<file path="config.mk">
export PLATFORM = ihp-sg13g2
export DESIGN_NAME = inst_queue_u
export DESIGN_NICKNAME = d
export VERILOG_FILES = /design/src/rtl/inst_queue_u.sv
export SDC_FILE = /design/constraint.sdc
export NUM_CORES = 1
export LEC_CHECK = 0
export ABC_AREA = 1
export BUFFER_PORTS_ARGS = -buffer_cell sg13g2_buf_2
export CORE_UTILIZATION = 60
export CTS_CLUSTER_DIAMETER = 100
export DETAILED_ROUTE_END_ITERATION = 12
export GPL_TIMING_DRIVEN = 0
export HOLD_SLACK_MARGIN = 0.03
export PLACE_DENSITY = 0.85
export RECOVER_POWER = 50
export SLEW_MARGIN = 10
export SYNTH_ARGS = -nofsm -noshare
export SYNTH_HDL_FRONTEND = slang
export SYNTH_SLANG_ARGS = --single-unit
</file>
<file path="constraint.sdc">
create_clock -name clk -period 1.7 [get_ports clk]
set_input_delay 0.255 -clock clk [delete_from_list [all_inputs] [get_ports clk]]
set_output_delay 0.255 -clock clk [all_outputs]
set_load 0.01 [all_outputs]
</file>
<file path="src/rtl/inst_queue_u.sv">
// Instruction queue between fetch and decode: a DEPTH-entry circular FIFO of
// {pc, instr} pairs with flush, registered occupancy and no in->out bypass.
module inst_queue_u #(
  parameter int DEPTH = 4
) (
  input  logic                       clk,
  input  logic                       reset,
  input  logic                       in_valid,
  input  logic [31:0]                in_pc,
  input  logic [31:0]                in_instr,
  output logic                       in_ready,
  output logic                       out_valid,
  output logic [31:0]                out_pc,
  output logic [31:0]                out_instr,
  input  logic                       out_ready,
  input  logic                       flush,
  output logic [$clog2(DEPTH)+1-1:0] count
);

  localparam int AW = (DEPTH > 1) ? $clog2(DEPTH) : 1;
  localparam int CW = $clog2(DEPTH) + 1;

  logic [AW-1:0] wr_ptr_q, wr_ptr_d;
  logic [AW-1:0] rd_ptr_q, rd_ptr_d;
  logic [CW-1:0] count_q, count_d;
  logic [63:0]   mem_q [DEPTH];
  logic          push, pop;

  // Ready and valid derive only from registered occupancy, so a full queue
  // never accepts a push even when decode is popping in the same cycle.
  assign in_ready  = (count_q < CW'(DEPTH));
  assign out_valid = (count_q != '0);
  assign count     = count_q;

  // Gating with reset keeps the storage untouched on an edge seen while reset is low.
  assign push = in_valid & in_ready & ~flush & reset;
  assign pop  = out_valid & out_ready & ~flush & reset;

  assign out_pc    = out_valid ? mem_q[rd_ptr_q][63:32] : 32'h0;
  assign out_instr = out_valid ? mem_q[rd_ptr_q][31:0]  : 32'h0;

  // DEPTH is a power of two, so the pointers wrap naturally at AW bits.
  always_comb begin
    wr_ptr_d = wr_ptr_q;
    rd_ptr_d = rd_ptr_q;
    count_d  = count_q;
    if (flush) begin
      wr_ptr_d = '0;
      rd_ptr_d = '0;
      count_d  = '0;
    end else begin
      if (push) wr_ptr_d = wr_ptr_q + AW'(1);
      if (pop)  rd_ptr_d = rd_ptr_q + AW'(1);
      if (push && !pop)      count_d = count_q + CW'(1);
      else if (pop && !push) count_d = count_q - CW'(1);
    end
  end

  always_ff @(posedge clk or negedge reset) begin
    if (!reset) begin
      wr_ptr_q <= '0;
      rd_ptr_q <= '0;
      count_q  <= '0;
    end else begin
      wr_ptr_q <= wr_ptr_d;
      rd_ptr_q <= rd_ptr_d;
      count_q  <= count_d;
    end
  end

  // Storage is never cleared; pointers and count alone define which entries are live.
  always_ff @(posedge clk) begin
    if (push) mem_q[wr_ptr_q] <= {in_pc, in_instr};
  end

endmodule

</file>
==> out/qor.tcl, run 1 <==
set qor(critical_path.max_stage_delay_ps) 190
set qor(slew_headroom_pct) 89.20
set qor(synth.ff_latch_count) 263
set qor(placeableCoreArea_um2) 37480
set qor(cts.reportedPaths.clkPinSlew_ps) 30
set qor(globalRoute.totalOverflow) 0
set qor(wl_per_cell_um) 27.49
set qor(grt_pass1_vias) 11763
set qor(seq_total_area_yosys_pct) 56.64
set qor(timing.final.max_slew_violations) 0
set qor(grt_first_pass_wirelength_um) 83390
set qor(maximum_number_of_pins_on_one_net_before_global_route_repair) 9
set qor(timing.critical_path.cells) {inv_1, buf_2, buf_8, buf_1, buf_4, a21oi_1, o21ai_1, a21oi_1, buf_2}
set qor(setup_tns_ps) 0
set qor(drt-total-wl_um) 54980
set qor(status) {completed}
set qor(min_period_over_period_pct) 96.64
set qor(num_tap_cells) 0
set qor(leakagePower_nw) 727.4
set qor(synthDominantCellAreaShare_pct) 56.64
set qor(drt_drc) 0
set qor(num_antenna_cells) 0
set qor(worstSetupEndpointType) {output pin}
set qor(critPathKind) {flop to output pin}
set qor(antenna_found_initial) 0
set qor(dr_total_vias) 11685
set qor(power_density_nw_per_um2) 705.1
set qor(timing_hold_violations_final) 0
set qor(worst_r2r_path_depth) 12
set qor(slowest_stage) {sg13g2_dfrbpq_2}
set qor(holdBufCountCts) 0
set qor(drtAntennaViolNets) 0
set qor(io_buffer_count) 137
set qor(clock-sinks) 263
set qor(synth.top_cells.by_area) {sg13g2_dfrbpq_1 (57%), sg13g2_o21ai_1 (10%), sg13g2_a21oi_1 (7.9%)}
set qor(min_delay_path_depth) 2
set qor(synth.cell_area_um2) 22750
set qor(cts_max_path_buffers) 3
set qor(fanout_violations) 0
set qor(cts_tree) {built}
set qor(place.gp.congestion) 0.5260
set qor(max_cap_violations) 0
set qor(grtUsageTotal_pct) 13.57
set qor(worst_pin_slew_ps) 270.9
set qor(hold_path_class) {primary input to flop}
set qor(post_synth_num_cell_types) 21
set qor(postLayoutSetupSlackWorst_ps) 57.16
set qor(maxClockFrequency_mhz) 608.7
set qor(metal4WireLength_um) 3567
set qor(drt_pre_antenna_iters) 7
set qor(critical_path_arrival_ps) 1390
set qor(detailedRoute.firstIterationViolations) 733
set qor(fin_util_pct) 78.16
set qor(placement.setup.worst_slack_ps) -352.5
set qor(finish.net_count) 2063
set qor(irDropWorstVdd_mv) 19.07
set qor(areaGrowthSynthToFinish_pct) 28.76
set qor(start_kind) {flop}
set qor(clock_buffers_created_by_tritoncts) 42
set qor(synthesis.instances) 1452
set qor(cp_max_fo) 8
set qor(dominant_cell_type_by_area_after_synthesis) {sg13g2_dfrbpq_1}
set qor(floorplan.die_area_um2) 52770
set qor(worst-endpoint-required_ps) 1440
set qor(worstSkewPairLatency_ps) 310
set qor(ys_warn_count) 1
set qor(layout-drive-gt1-share_pct) 17.75
set qor(synth.avg_cell_area_um2) 15.67
set qor(setup_viol) 0
set qor(detail_route.vias_per_cell) 5.843
set qor(detailed_place_hpwl_um) 40340
set qor(finClkSkew_ps) 8.784
set qor(die_height_um) 229.7
set qor(metal3_wirelength_um) 22530
set qor(initial_core_util_pct) 60.70
set qor(post-route-min-period_ps) 1643
set qor(cts-htree-levels) 3
set qor(cts-root-buf) {sg13g2_buf_8}
set qor(routedLengthmetal2_um) 28720
set qor(floorplan.rows) 51
set qor(fin_worst_hold_slack_ps) 128.7
set qor(die_w_um) 229.7
set qor(ioPinCount) 138
cells by family after synthesis:
logic type | share of synthesized area [%]
other | 0.03190
AND/OR/NAND/NOR | 17.00
buffers and inverters | 8.024
flip-flops | 56.64
AO/OA/AOI/OAI | 18.30
state kept, by name, indices dropped and copies added (netlist names):
| name | cells |
|---|---|
| count | 3 |
| mem_q | 256 |
| wr_ptr_q | 2 |
| rd_ptr_q | 2 |
cells in the final DEF, fill, tap and decap left out:
master / instances
sg13g2_nor3_2: 1
sg13g2_nor2_2: 1
sg13g2_dfrbpq_2: 2
sg13g2_a21oi_1: 185
sg13g2_nand2b_1: 128
sg13g2_buf_2: 218
sg13g2_nand2_1: 208
sg13g2_a21oi_2: 13
sg13g2_buf_4: 41
sg13g2_inv_1: 136
sg13g2_inv_4: 1
sg13g2_buf_16: 40
sg13g2_nor2b_1: 1
sg13g2_buf_8: 33
sg13g2_buf_1: 69
sg13g2_tiehi: 256
sg13g2_nand2_2: 1
sg13g2_and2_1: 1
sg13g2_dfrbpq_1: 261
sg13g2_nor2_1: 68
sg13g2_nor3_1: 2
sg13g2_nand3_1: 69
sg13g2_o21ai_1: 261
sg13g2_inv_2: 4
power breakdown:
group	internal, mW	switching [mW]	total, mW
Sequential	10.6	0.504	11.1
Clock	3.79	1.90	5.70
Combinational	1.78	2.07	3.86
cell type report:
class	instances	area [um2]
Inverter	140	774.7
Timing Repair Buffer	245	2551
Multi-Input combinational cell	939	8099
Fill cell	1533	8185
Clock buffer	49	2027
Clock inverter	1	5.443
Sequential cell	263	12890
Tie cell	256	1858
Buffer	107	1089
worst max-delay path: cells and delay by family (launching register included):
| kind | cells | cell delay [ps] |
|---|---|---|
| buffers and inverters | 6 | 580 |
| AO/OA/AOI/OAI | 3 | 300 |
| flip-flops | 1 | 190 |
metrics by stage:
step | cells | instance area, um2 | power, mW
after floorplan | 1707 | 24600 | 13.22
after global placement | 1844 | 25840 | 14.41
after detailed placement | 1950 | 26610 | 14.72
after CTS | 2000 | 29080 | 20.55
after global routing | 2000 | 29290 | 21.36
final | 2000 | 29290 | 20.65
final timing paths:
path                                          from                       to  slack (ps)
max                        rd_ptr_q[1]$_DFFE_PN0P_             out_instr[2]          60
min                                          flush  rd_ptr_q[0]$_DFFE_PN0P_         130
max reg2reg                   count[2]$_DFFE_PN0P_   mem_q[1][51]$_DFFE_PP_         130
min reg2reg                rd_ptr_q[1]$_DFFE_PN0P_  rd_ptr_q[1]$_DFFE_PN0P_         280
max in group asynchronous                    reset     count[2]$_DFFE_PN0P_        1360
min in group asynchronous                    reset  rd_ptr_q[0]$_DFFE_PN0P_         320
synthesized netlist by cell type:
cell,instances
sg13g2_a21oi_1,198
sg13g2_inv_1,137
sg13g2_inv_2,2
sg13g2_dfrbpq_1,263
sg13g2_buf_2,38
sg13g2_nand2_2,2
sg13g2_nor3_2,1
sg13g2_nand3_1,69
sg13g2_nor2_2,1
sg13g2_nor2b_1,1
sg13g2_inv_4,1
sg13g2_nand2_1,207
sg13g2_tiehi,1
sg13g2_buf_8,7
sg13g2_buf_4,11
sg13g2_nor2_1,68
sg13g2_nand2b_1,128
sg13g2_and2_1,1
sg13g2_o21ai_1,261
sg13g2_buf_1,53
sg13g2_nor3_1,2
repair_timing:
item / in CTS / in global routing
pin swaps: 0 / 5
setup buffers: 1 / 1
gates resized for setup: 122 / 55
gates cloned: 0 / 0
setup endpoints to repair: 208 / 248
routing by layer:
layer   global-route usage [%]  part of all wire [%]
Metal4                   1.151                   6.5
Metal2                   34.62                    52
Metal5                       0                  0.29
Metal3                   20.10                    41
Note: power is estimated with default switching activity, not from simulation.
==> inputs of run 2 (changes only) <==
- ABC_AREA: 1 -> not set
==> out/qor.tcl, run 2 <==
set qor(floorplan.rows) 50 ;# -2.0%
set qor(critPathKind) {flop to output pin}
set qor(placement.cell_area_um2) 25550 ;# -4.0%
set qor(power_density_nw_per_um2) 647.7 ;# -8.1%
set qor(drt_drc) 0 ;# unchanged
set qor(clock_buffers_created_by_tritoncts) 42 ;# unchanged
set qor(clock-sinks) 263 ;# unchanged
set qor(grt_pass1_vias) 7874 ;# -33%
set qor(fin_worst_hold_slack_ps) 67.86 ;# -60.87 ps
set qor(fin_total_pwr_mw) 17.77 ;# -14%
set qor(layout-drive-gt1-share_pct) 18.97 ;# +1.2 points
set qor(wl_per_cell_um) 30.81 ;# +12%
set qor(status) {completed}
set qor(die_w_um) 226.9 ;# -1.2%
set qor(synth.ff_latch_count) 263 ;# unchanged
set qor(irDropWorstVdd_mv) 7.623 ;# -60%
set qor(timing.critical_path.cells) {buf_8, buf_16, buf_8, buf_8, mux4_1, nor2b_1, buf_2}
set qor(finish.net_count) 1302 ;# -37%
set qor(cts-htree-levels) 3 ;# unchanged
set qor(metal4WireLength_um) 239 ;# -93%
set qor(synthDominantCellAreaShare_pct) 58.31 ;# +1.7 points
set qor(routedLengthmetal2_um) 21330 ;# -26%
set qor(rsz0062_at_grt) {false}
set qor(synth.avg_cell_area_um2) 29.54 ;# +89%
set qor(num_antenna_cells) 0 ;# unchanged
set qor(cp_max_fo) 8 ;# unchanged
set qor(min_period_over_period_pct) 94.35 ;# -2.3 points
set qor(drt_pre_antenna_iters) 4 ;# -3
set qor(die_height_um) 226.9 ;# -1.2%
set qor(setup_tns_ps) 0 ;# unchanged
set qor(place.gp.congestion) 0.5119 ;# -2.7%
set qor(post_synth_num_cell_types) 28 ;# +33%
set qor(num_tap_cells) 0 ;# unchanged
set qor(post_layout_nonfiller_instances) 1239 ;# -38%
set qor(critical_path_arrival_ps) 1350 ;# -40 ps
set qor(post-synth-top-count-cell) {sg13g2_dfrbpq_1}
set qor(hold_path_class) {primary input to flop}
set qor(regToRegStartpoint) {count[2]$_DFFE_PN0P_}
set qor(start_kind) {flop}
set qor(synth.top_cells.by_area) {sg13g2_dfrbpq_1 (58%), sg13g2_mux2_1 (21%), sg13g2_mux4_1 (11%)}
set qor(dr_total_vias) 6976 ;# -40%
set qor(setup_viol) 0 ;# unchanged
set qor(dominant_cell_type_by_area_after_synthesis) {sg13g2_dfrbpq_1}
set qor(drtAntennaViolNets) 0 ;# unchanged
set qor(path_buf_inv) 5 ;# -1
set qor(synth.cell_area_um2) 22090 ;# -2.9%
set qor(maxClockFrequency_mhz) 623.5 ;# +2.4%
set qor(cts.reportedPaths.clkPinSlew_ps) 20 ;# about the same
set qor(finClkSkew_ps) 6.754 ;# -2.030 ps
set qor(globalRoute.totalOverflow) 0 ;# unchanged
set qor(fin_util_pct) 75.78 ;# -2.4 points
set qor(timing_hold_violations_final) 0 ;# unchanged
set qor(worst_path_dominant_cell_family) {buffers and inverters}
set qor(leakagePower_nw) 781.0 ;# +7.4%
set qor(worst-r2r-setup-slack_ps) 140 ;# about the same
set qor(worstSetupEndpointType) {output pin}
set qor(commonest_non_fill_non_tap_cells_in_the_layout) {sg13g2_dfrbpq_1 (263), sg13g2_mux2_1 (257), sg13g2_tiehi (256), sg13g2_buf_2 (145), sg13g2_mux4_1 (64)}
set qor(critical-path-top-cell-by-count) {sg13g2_buf_8}
set qor(dp.cells) 1190 ;# -39%
set qor(fanout_violations) 0 ;# unchanged
set qor(detail_route.vias_per_cell) 5.630 ;# -3.6%
set qor(slowest_stage) {sg13g2_dfrbpq_1}
set qor(detailed_place_hpwl_um) 28610 ;# -29%
set qor(initial_core_util_pct) 61.04 ;# +0.34 points
set qor(floorplan.die_area_um2) 51480 ;# -2.4%
set qor(worst-endpoint-required_ps) 1440 ;# about the same
set qor(worstSkewPairLatency_ps) 300 ;# about the same
set qor(largest_reg_flops) 256 ;# unchanged
set qor(detailedRoute.firstIterationViolations) 301 ;# -59%
set qor(grt_first_pass_wirelength_um) 58430 ;# -30%
set qor(hold_path_startpoint) {flush}
set qor(ys_warn_count) 1 ;# unchanged
set qor(worst_pin_slew_ps) 318.7 ;# +47.78 ps
set qor(holdBufCountCts) 0 ;# unchanged
set qor(areaGrowthSynthToFinish_pct) 24.16
set qor(postLayoutSetupSlackWorst_ps) 96.09 ;# +38.93 ps
set qor(antenna_found_initial) 0 ;# unchanged
set qor(max_cap_violations) 0 ;# unchanged
set qor(synthesis.instances) 748 ;# -48%
set qor(placeableCoreArea_um2) 36200 ;# -3.4%
set qor(post-route-min-period_ps) 1604 ;# -38.93 ps
set qor(critical_path.max_stage_delay_ps) 210 ;# +20 ps
set qor(cts-root-buf) {sg13g2_buf_8}
set qor(ioPinCount) 138 ;# unchanged
set qor(cts_max_path_buffers) 3 ;# unchanged
set qor(io_buffer_count) 136 ;# -0.73%
set qor(max_flop_register) {mem_q}
set qor(setup.worst_path.start) {rd_ptr_q[0]$_DFFE_PN0P_}
set qor(timing.final.max_slew_violations) 0 ;# unchanged
set qor(metal3_wirelength_um) 16600 ;# -26%
set qor(seq_total_area_yosys_pct) 58.31 ;# +1.7 points
set qor(maximum_number_of_pins_on_one_net_before_global_route_repair) 9 ;# unchanged
set qor(leading_cell_type_in_the_layout_fill_and_taps_excluded) {sg13g2_dfrbpq_1}
set qor(final_area_um2) 27430 ;# -6.3%
set qor(grtUsageTotal_pct) 9.862 ;# -3.7 points
set qor(synth-main-ff-cell) {sg13g2_dfrbpq_1}
set qor(placement.setup.worst_slack_ps) -614.3 ;# -261.8 ps
set qor(drt-total-wl_um) 38170 ;# -31%
set qor(highest_metal_layer_used_by_the_detailed_router) {Metal4}
set qor(synthTopCellsByCount) {sg13g2_dfrbpq_1 (263), sg13g2_mux2_1 (257), sg13g2_nor2b_1 (65)}
set qor(cts_tree) {built}
set qor(slew_headroom_pct) 87.29 ;# -1.9 points
-- run 2: cell types whose count changed after synthesis, moves of 128 or more --
| cell | previous run | this run |
|---|---|---|
| sg13g2_a21oi_1 | 198 | 2 |
| sg13g2_nand2b_1 | 128 | 0 |
| sg13g2_o21ai_1 | 261 | 2 |
| sg13g2_nand2_1 | 207 | 2 |
| sg13g2_inv_1 | 137 | 6 |
| sg13g2_mux2_1 | 0 | 257 |
-- run 2: metal layers --
metal / GRT usage [%] / vias to the layer above
Metal5: 0 / -
Metal4: 0 / 0
Metal3: 15.34 / 33
Metal2: 25.09 / 3197
Metal1: - / 3746
-- run 2: path summary, 6_finish.rpt --
kind                                           end  cells past startpoint
setup / recovery                     out_instr[10]                      7
hold / removal                count[2]$_DFFE_PN0P_                      2
setup reg to reg            mem_q[2][52]$_DFFE_PP_                      8
hold reg to reg             mem_q[3][24]$_DFFE_PP_                      1
max in group asynchronous  rd_ptr_q[0]$_DFFE_PN0P_                      2
min in group asynchronous     count[2]$_DFFE_PN0P_                      1
-- run 2: area by class of cell --
class,instances,area (um2)
fill,1347,8765
timing repair buffer,188,1858
tie,256,1858
multi-input combinational,423,8092
clock buffer,49,2027
inverter,6,32.66
buffer,53,675.0
clock inverter,1,5.443
sequential,263,12880
-- run 2: cell families after synthesis --
group	after synthesis	share of synthesized area, %
DFF	263	58.31
other	1	0.03285
xor gates and xnor gates	5	0.3285
AOI/OAI and AO/OA	7	0.3283
and+or+nand+nor	90	3.810
muxes	321	32.14
buffers and inverters	61	5.042
-- run 2: repair_timing --
action / CTS / global route
endpoints found under the hold margin: 0 / 0
setup buffers: 1 / 0
gates resized for setup: 46 / 20
setup endpoints to repair: 102 / 98
pin swaps: 1 / 0
-- run 2: where the power goes --
part	total (mW)	switching [mW]	internal, mW
sequential	10.3	0.383	9.88
combinational	1.90	0.638	1.26
clock	5.61	1.82	3.79
total	17.8	2.84	14.9
==> inputs of run 3 (changes only) <==
- CORE_ASPECT_RATIO: not set -> 0.5
- CTS_BUF_LIST: not set -> sg13g2_buf_4
==> out/qor.tcl, run 3 (same netlist as run 2, synthesis figures left out) <==
set qor(path_buf_inv) 6 ;# +1
set qor(place.gp.congestion) 0.4616 ;# -9.8%
set qor(finish.net_count) 1310 ;# +0.61%
set qor(areaGrowthSynthToFinish_pct) 20.67
set qor(leading_cell_type_in_the_layout_fill_and_taps_excluded) {sg13g2_dfrbpq_1}
set qor(placement.setup.worst_slack_ps) -649.8 ;# -35.48 ps
set qor(combPwrFrac_pct) 13.6 ;# +2.9 points
set qor(max_flop_register) {mem_q}
set qor(worstSetupEndpointType) {flop}
set qor(die_height_um) 170.7 ;# -25%
set qor(multi_input_comb_area_um2) 8099 ;# about the same
set qor(irDropWorstVdd_mv) 8.136 ;# +6.7%
set qor(rsz0062_at_grt) {true}
set qor(timing.critical_path.cells) {buf_1, buf_1, nand2_2, nor3_2, nand3_1, buf_4, buf_1, buf_8, buf_1, mux2_1}
set qor(drtAntennaViolNets) 0 ;# unchanged
set qor(metal4WireLength_um) 414 ;# +73%
set qor(cp_max_fo) 8 ;# unchanged
set qor(commonest_non_fill_non_tap_cells_in_the_layout) {sg13g2_dfrbpq_1 (262), sg13g2_mux2_1 (257), sg13g2_tiehi (256), sg13g2_buf_2 (144), sg13g2_mux4_1 (64)}
set qor(detail_route.vias_per_cell) 5.609 ;# -0.37%
set qor(fanout_violations) 0 ;# unchanged
set qor(slew_headroom_pct) 85.04 ;# -2.3 points
set qor(postLayoutSetupSlackWorst_ps) 45.88 ;# -50.22 ps
set qor(cts_tree) {built}
set qor(timing.final.max_slew_violations) 0 ;# unchanged
set qor(critical-path-top-cell-by-count) {sg13g2_buf_1}
set qor(power_density_nw_per_um2) 548.3 ;# -15%
set qor(initial_core_util_pct) 61.69 ;# +0.65 points
set qor(metal3_wirelength_um) 15020 ;# -9.5%
set qor(largest_reg_flops) 256 ;# unchanged
set qor(floorplan.rows) 35 ;# -30%
set qor(cts_max_path_buffers) 3 ;# unchanged
set qor(grt_first_pass_wirelength_um) 57050 ;# -2.4%
set qor(drt_drc) 0 ;# unchanged
set qor(antenna_found_initial) 0 ;# unchanged
set qor(maxClockFrequency_mhz) 604.5 ;# -3.0%
set qor(io_buffer_count) 136 ;# unchanged
set qor(timing_hold_violations_final) 0 ;# unchanged
set qor(routedLengthmetal2_um) 22130 ;# +3.7%
set qor(setup_viol) 0 ;# unchanged
set qor(ioPinCount) 138 ;# unchanged
set qor(drt-total-wl_um) 37590 ;# -1.5%
set qor(placement.cell_area_um2) 25550 ;# unchanged
set qor(layout.area.seq_um2) 12890 ;# about the same
set qor(power.sequential.fraction_pct) 69.8 ;# +12 points
set qor(cts.reportedPaths.clkPinSlew_ps) 60 ;# +40 ps
set qor(final_area_um2) 26660 ;# -2.8%
set qor(hold_path_class) {primary input to flop}
set qor(fillCellCount) 1353 ;# +0.45%
set qor(cts-htree-levels) 3 ;# unchanged
set qor(worstSkewPairLatency_ps) 390 ;# +90 ps
set qor(max_cap_violations) 0 ;# unchanged
set qor(grt_pass1_vias) 7777 ;# -1.2%
set qor(clock-sinks) 263 ;# unchanged
set qor(critical_path_arrival_ps) 1910 ;# +560 ps
set qor(detailedRoute.firstIterationViolations) 233 ;# -23%
set qor(drt_pre_antenna_iters) 4 ;# unchanged
set qor(wl_per_cell_um) 30.14 ;# -2.1%
set qor(leakagePower_nw) 785.1 ;# +0.51%
set qor(clkPwrFrac_pct) 16.7 ;# -15 points
set qor(layout-drive-gt1-share_pct) 20.05 ;# +1.1 points
set qor(placeableCoreArea_um2) 35820 ;# -1.1%
set qor(worst_pin_slew_ps) 375.1 ;# +56.48 ps
set qor(num_antenna_cells) 0 ;# unchanged
set qor(worst_path_dominant_cell_family) {buffers and inverters}
set qor(globalRoute.totalOverflow) 0 ;# unchanged
set qor(worst-endpoint-required_ps) 1960 ;# +520 ps
set qor(power.net_switching_mw) 2.405 ;# -15%
set qor(die_w_um) 306.4 ;# +35%
set qor(detailed_place_hpwl_um) 28580 ;# -0.12%
set qor(critical_path.max_stage_delay_ps) 260 ;# +50 ps
set qor(start_kind) {primary input}
set qor(maximum_number_of_pins_on_one_net_before_global_route_repair) 9 ;# unchanged
set qor(clock_buffers_created_by_tritoncts) 42 ;# unchanged
set qor(setup_tns_ps) 0 ;# unchanged
set qor(finClkSkew_ps) 20.42 ;# +13.67 ps
set qor(num_tap_cells) 0 ;# unchanged
set qor(dr_total_vias) 6995 ;# +0.27%
set qor(status) {completed}
set qor(slowest_stage) {sg13g2_buf_1}
set qor(critPathKind) {primary input to flop}
set qor(internal-power_mw) 12.21 ;# -18%
set qor(min_period_over_period_pct) 97.30 ;# +3.0 points
set qor(power_switching_share_pct) 16.45 ;# +0.48 points
set qor(fin_worst_hold_slack_ps) 71.48 ;# +3.621 ps
set qor(post-route-min-period_ps) 1654 ;# +50.22 ps
set qor(grtUsageTotal_pct) 9.254 ;# -0.61 points
set qor(cts-root-buf) {sg13g2_buf_4}
set qor(fin_util_pct) 74.44 ;# -1.3 points
set qor(floorplan.die_area_um2) 52300 ;# +1.6%
run 3: changes by cell type in the layout (fill, tap and decap cells not counted), sizes merged:
cell,delta
buf,+5
dlygate4sd3,+3
run 3: path summary, 6_finish.rpt:
kind                                   startpoint                       to  slack [ps]  depth (start not counted)
setup / recovery                            reset   mem_q[3][28]$_DFFE_PP_          50                         10
min in group asynchronous                   reset  rd_ptr_q[1]$_DFFE_PN0P_         140                          1
max in group asynchronous                   reset  rd_ptr_q[0]$_DFFE_PN0P_        1240                          2
hold / removal                           in_pc[6]   mem_q[2][38]$_DFFE_PP_          70                          2
setup reg to reg             count[2]$_DFFE_PN0P_   mem_q[3][28]$_DFFE_PP_         110                          8
hold reg to reg            mem_q[3][16]$_DFFE_PP_   mem_q[3][16]$_DFFE_PP_         320                          1
run 3: final cells by class:
cell class	count	share of cell area [%]
Clock buffer	49	2.668
Tie cell	256	6.969
Buffer	52	3.484
Inverter	6	0.1225
Multi-Input combinational cell	423	30.38
Timing Repair Buffer	197	8.024
Clock inverter	1	0.02042
Sequential cell	263	48.33
run 3: power groups by stage:
stage / logic [mW] / registers (mW) / clock network [mW]
floorplan: 1.40 / 10.2 / 0
global placement: 1.79 / 10.3 / 0
detailed placement: 1.87 / 10.3 / 0
CTS: 1.92 / 10.2 / 2.45
global route: 2.13 / 10.3 / 2.68
finish: 1.98 / 10.2 / 2.44
run 3: layer usage:
metal,GRT usage [%],up-vias,share of wire [%]
Metal5,0,-,0.080
Metal4,0.1843,3,1.1
Metal3,13.52,52,40
Metal2,24.62,3193,59
Metal1,-,3747,-
run 3: what timing repair did:
item | in CTS | in global routing
hold buffers | 1 | 2
setup endpoints to repair | 112 | 96
gates resized for setup | 50 | 36
setup buffers | 1 | 6
pin swaps | 1 | 1
endpoints found under the hold margin | 2 | 2
gates cloned | 0 | 0
run 3: per-stage QoR:
| step | power (mW) | std cells |
|---|---|---|
| after floorplan | 11.58 | 1003 |
| after global placement | 12.06 | 1139 |
| after detailed placement | 12.20 | 1190 |
| after CTS | 14.57 | 1240 |
| after global routing | 15.07 | 1247 |
| final | 14.62 | 1247 |
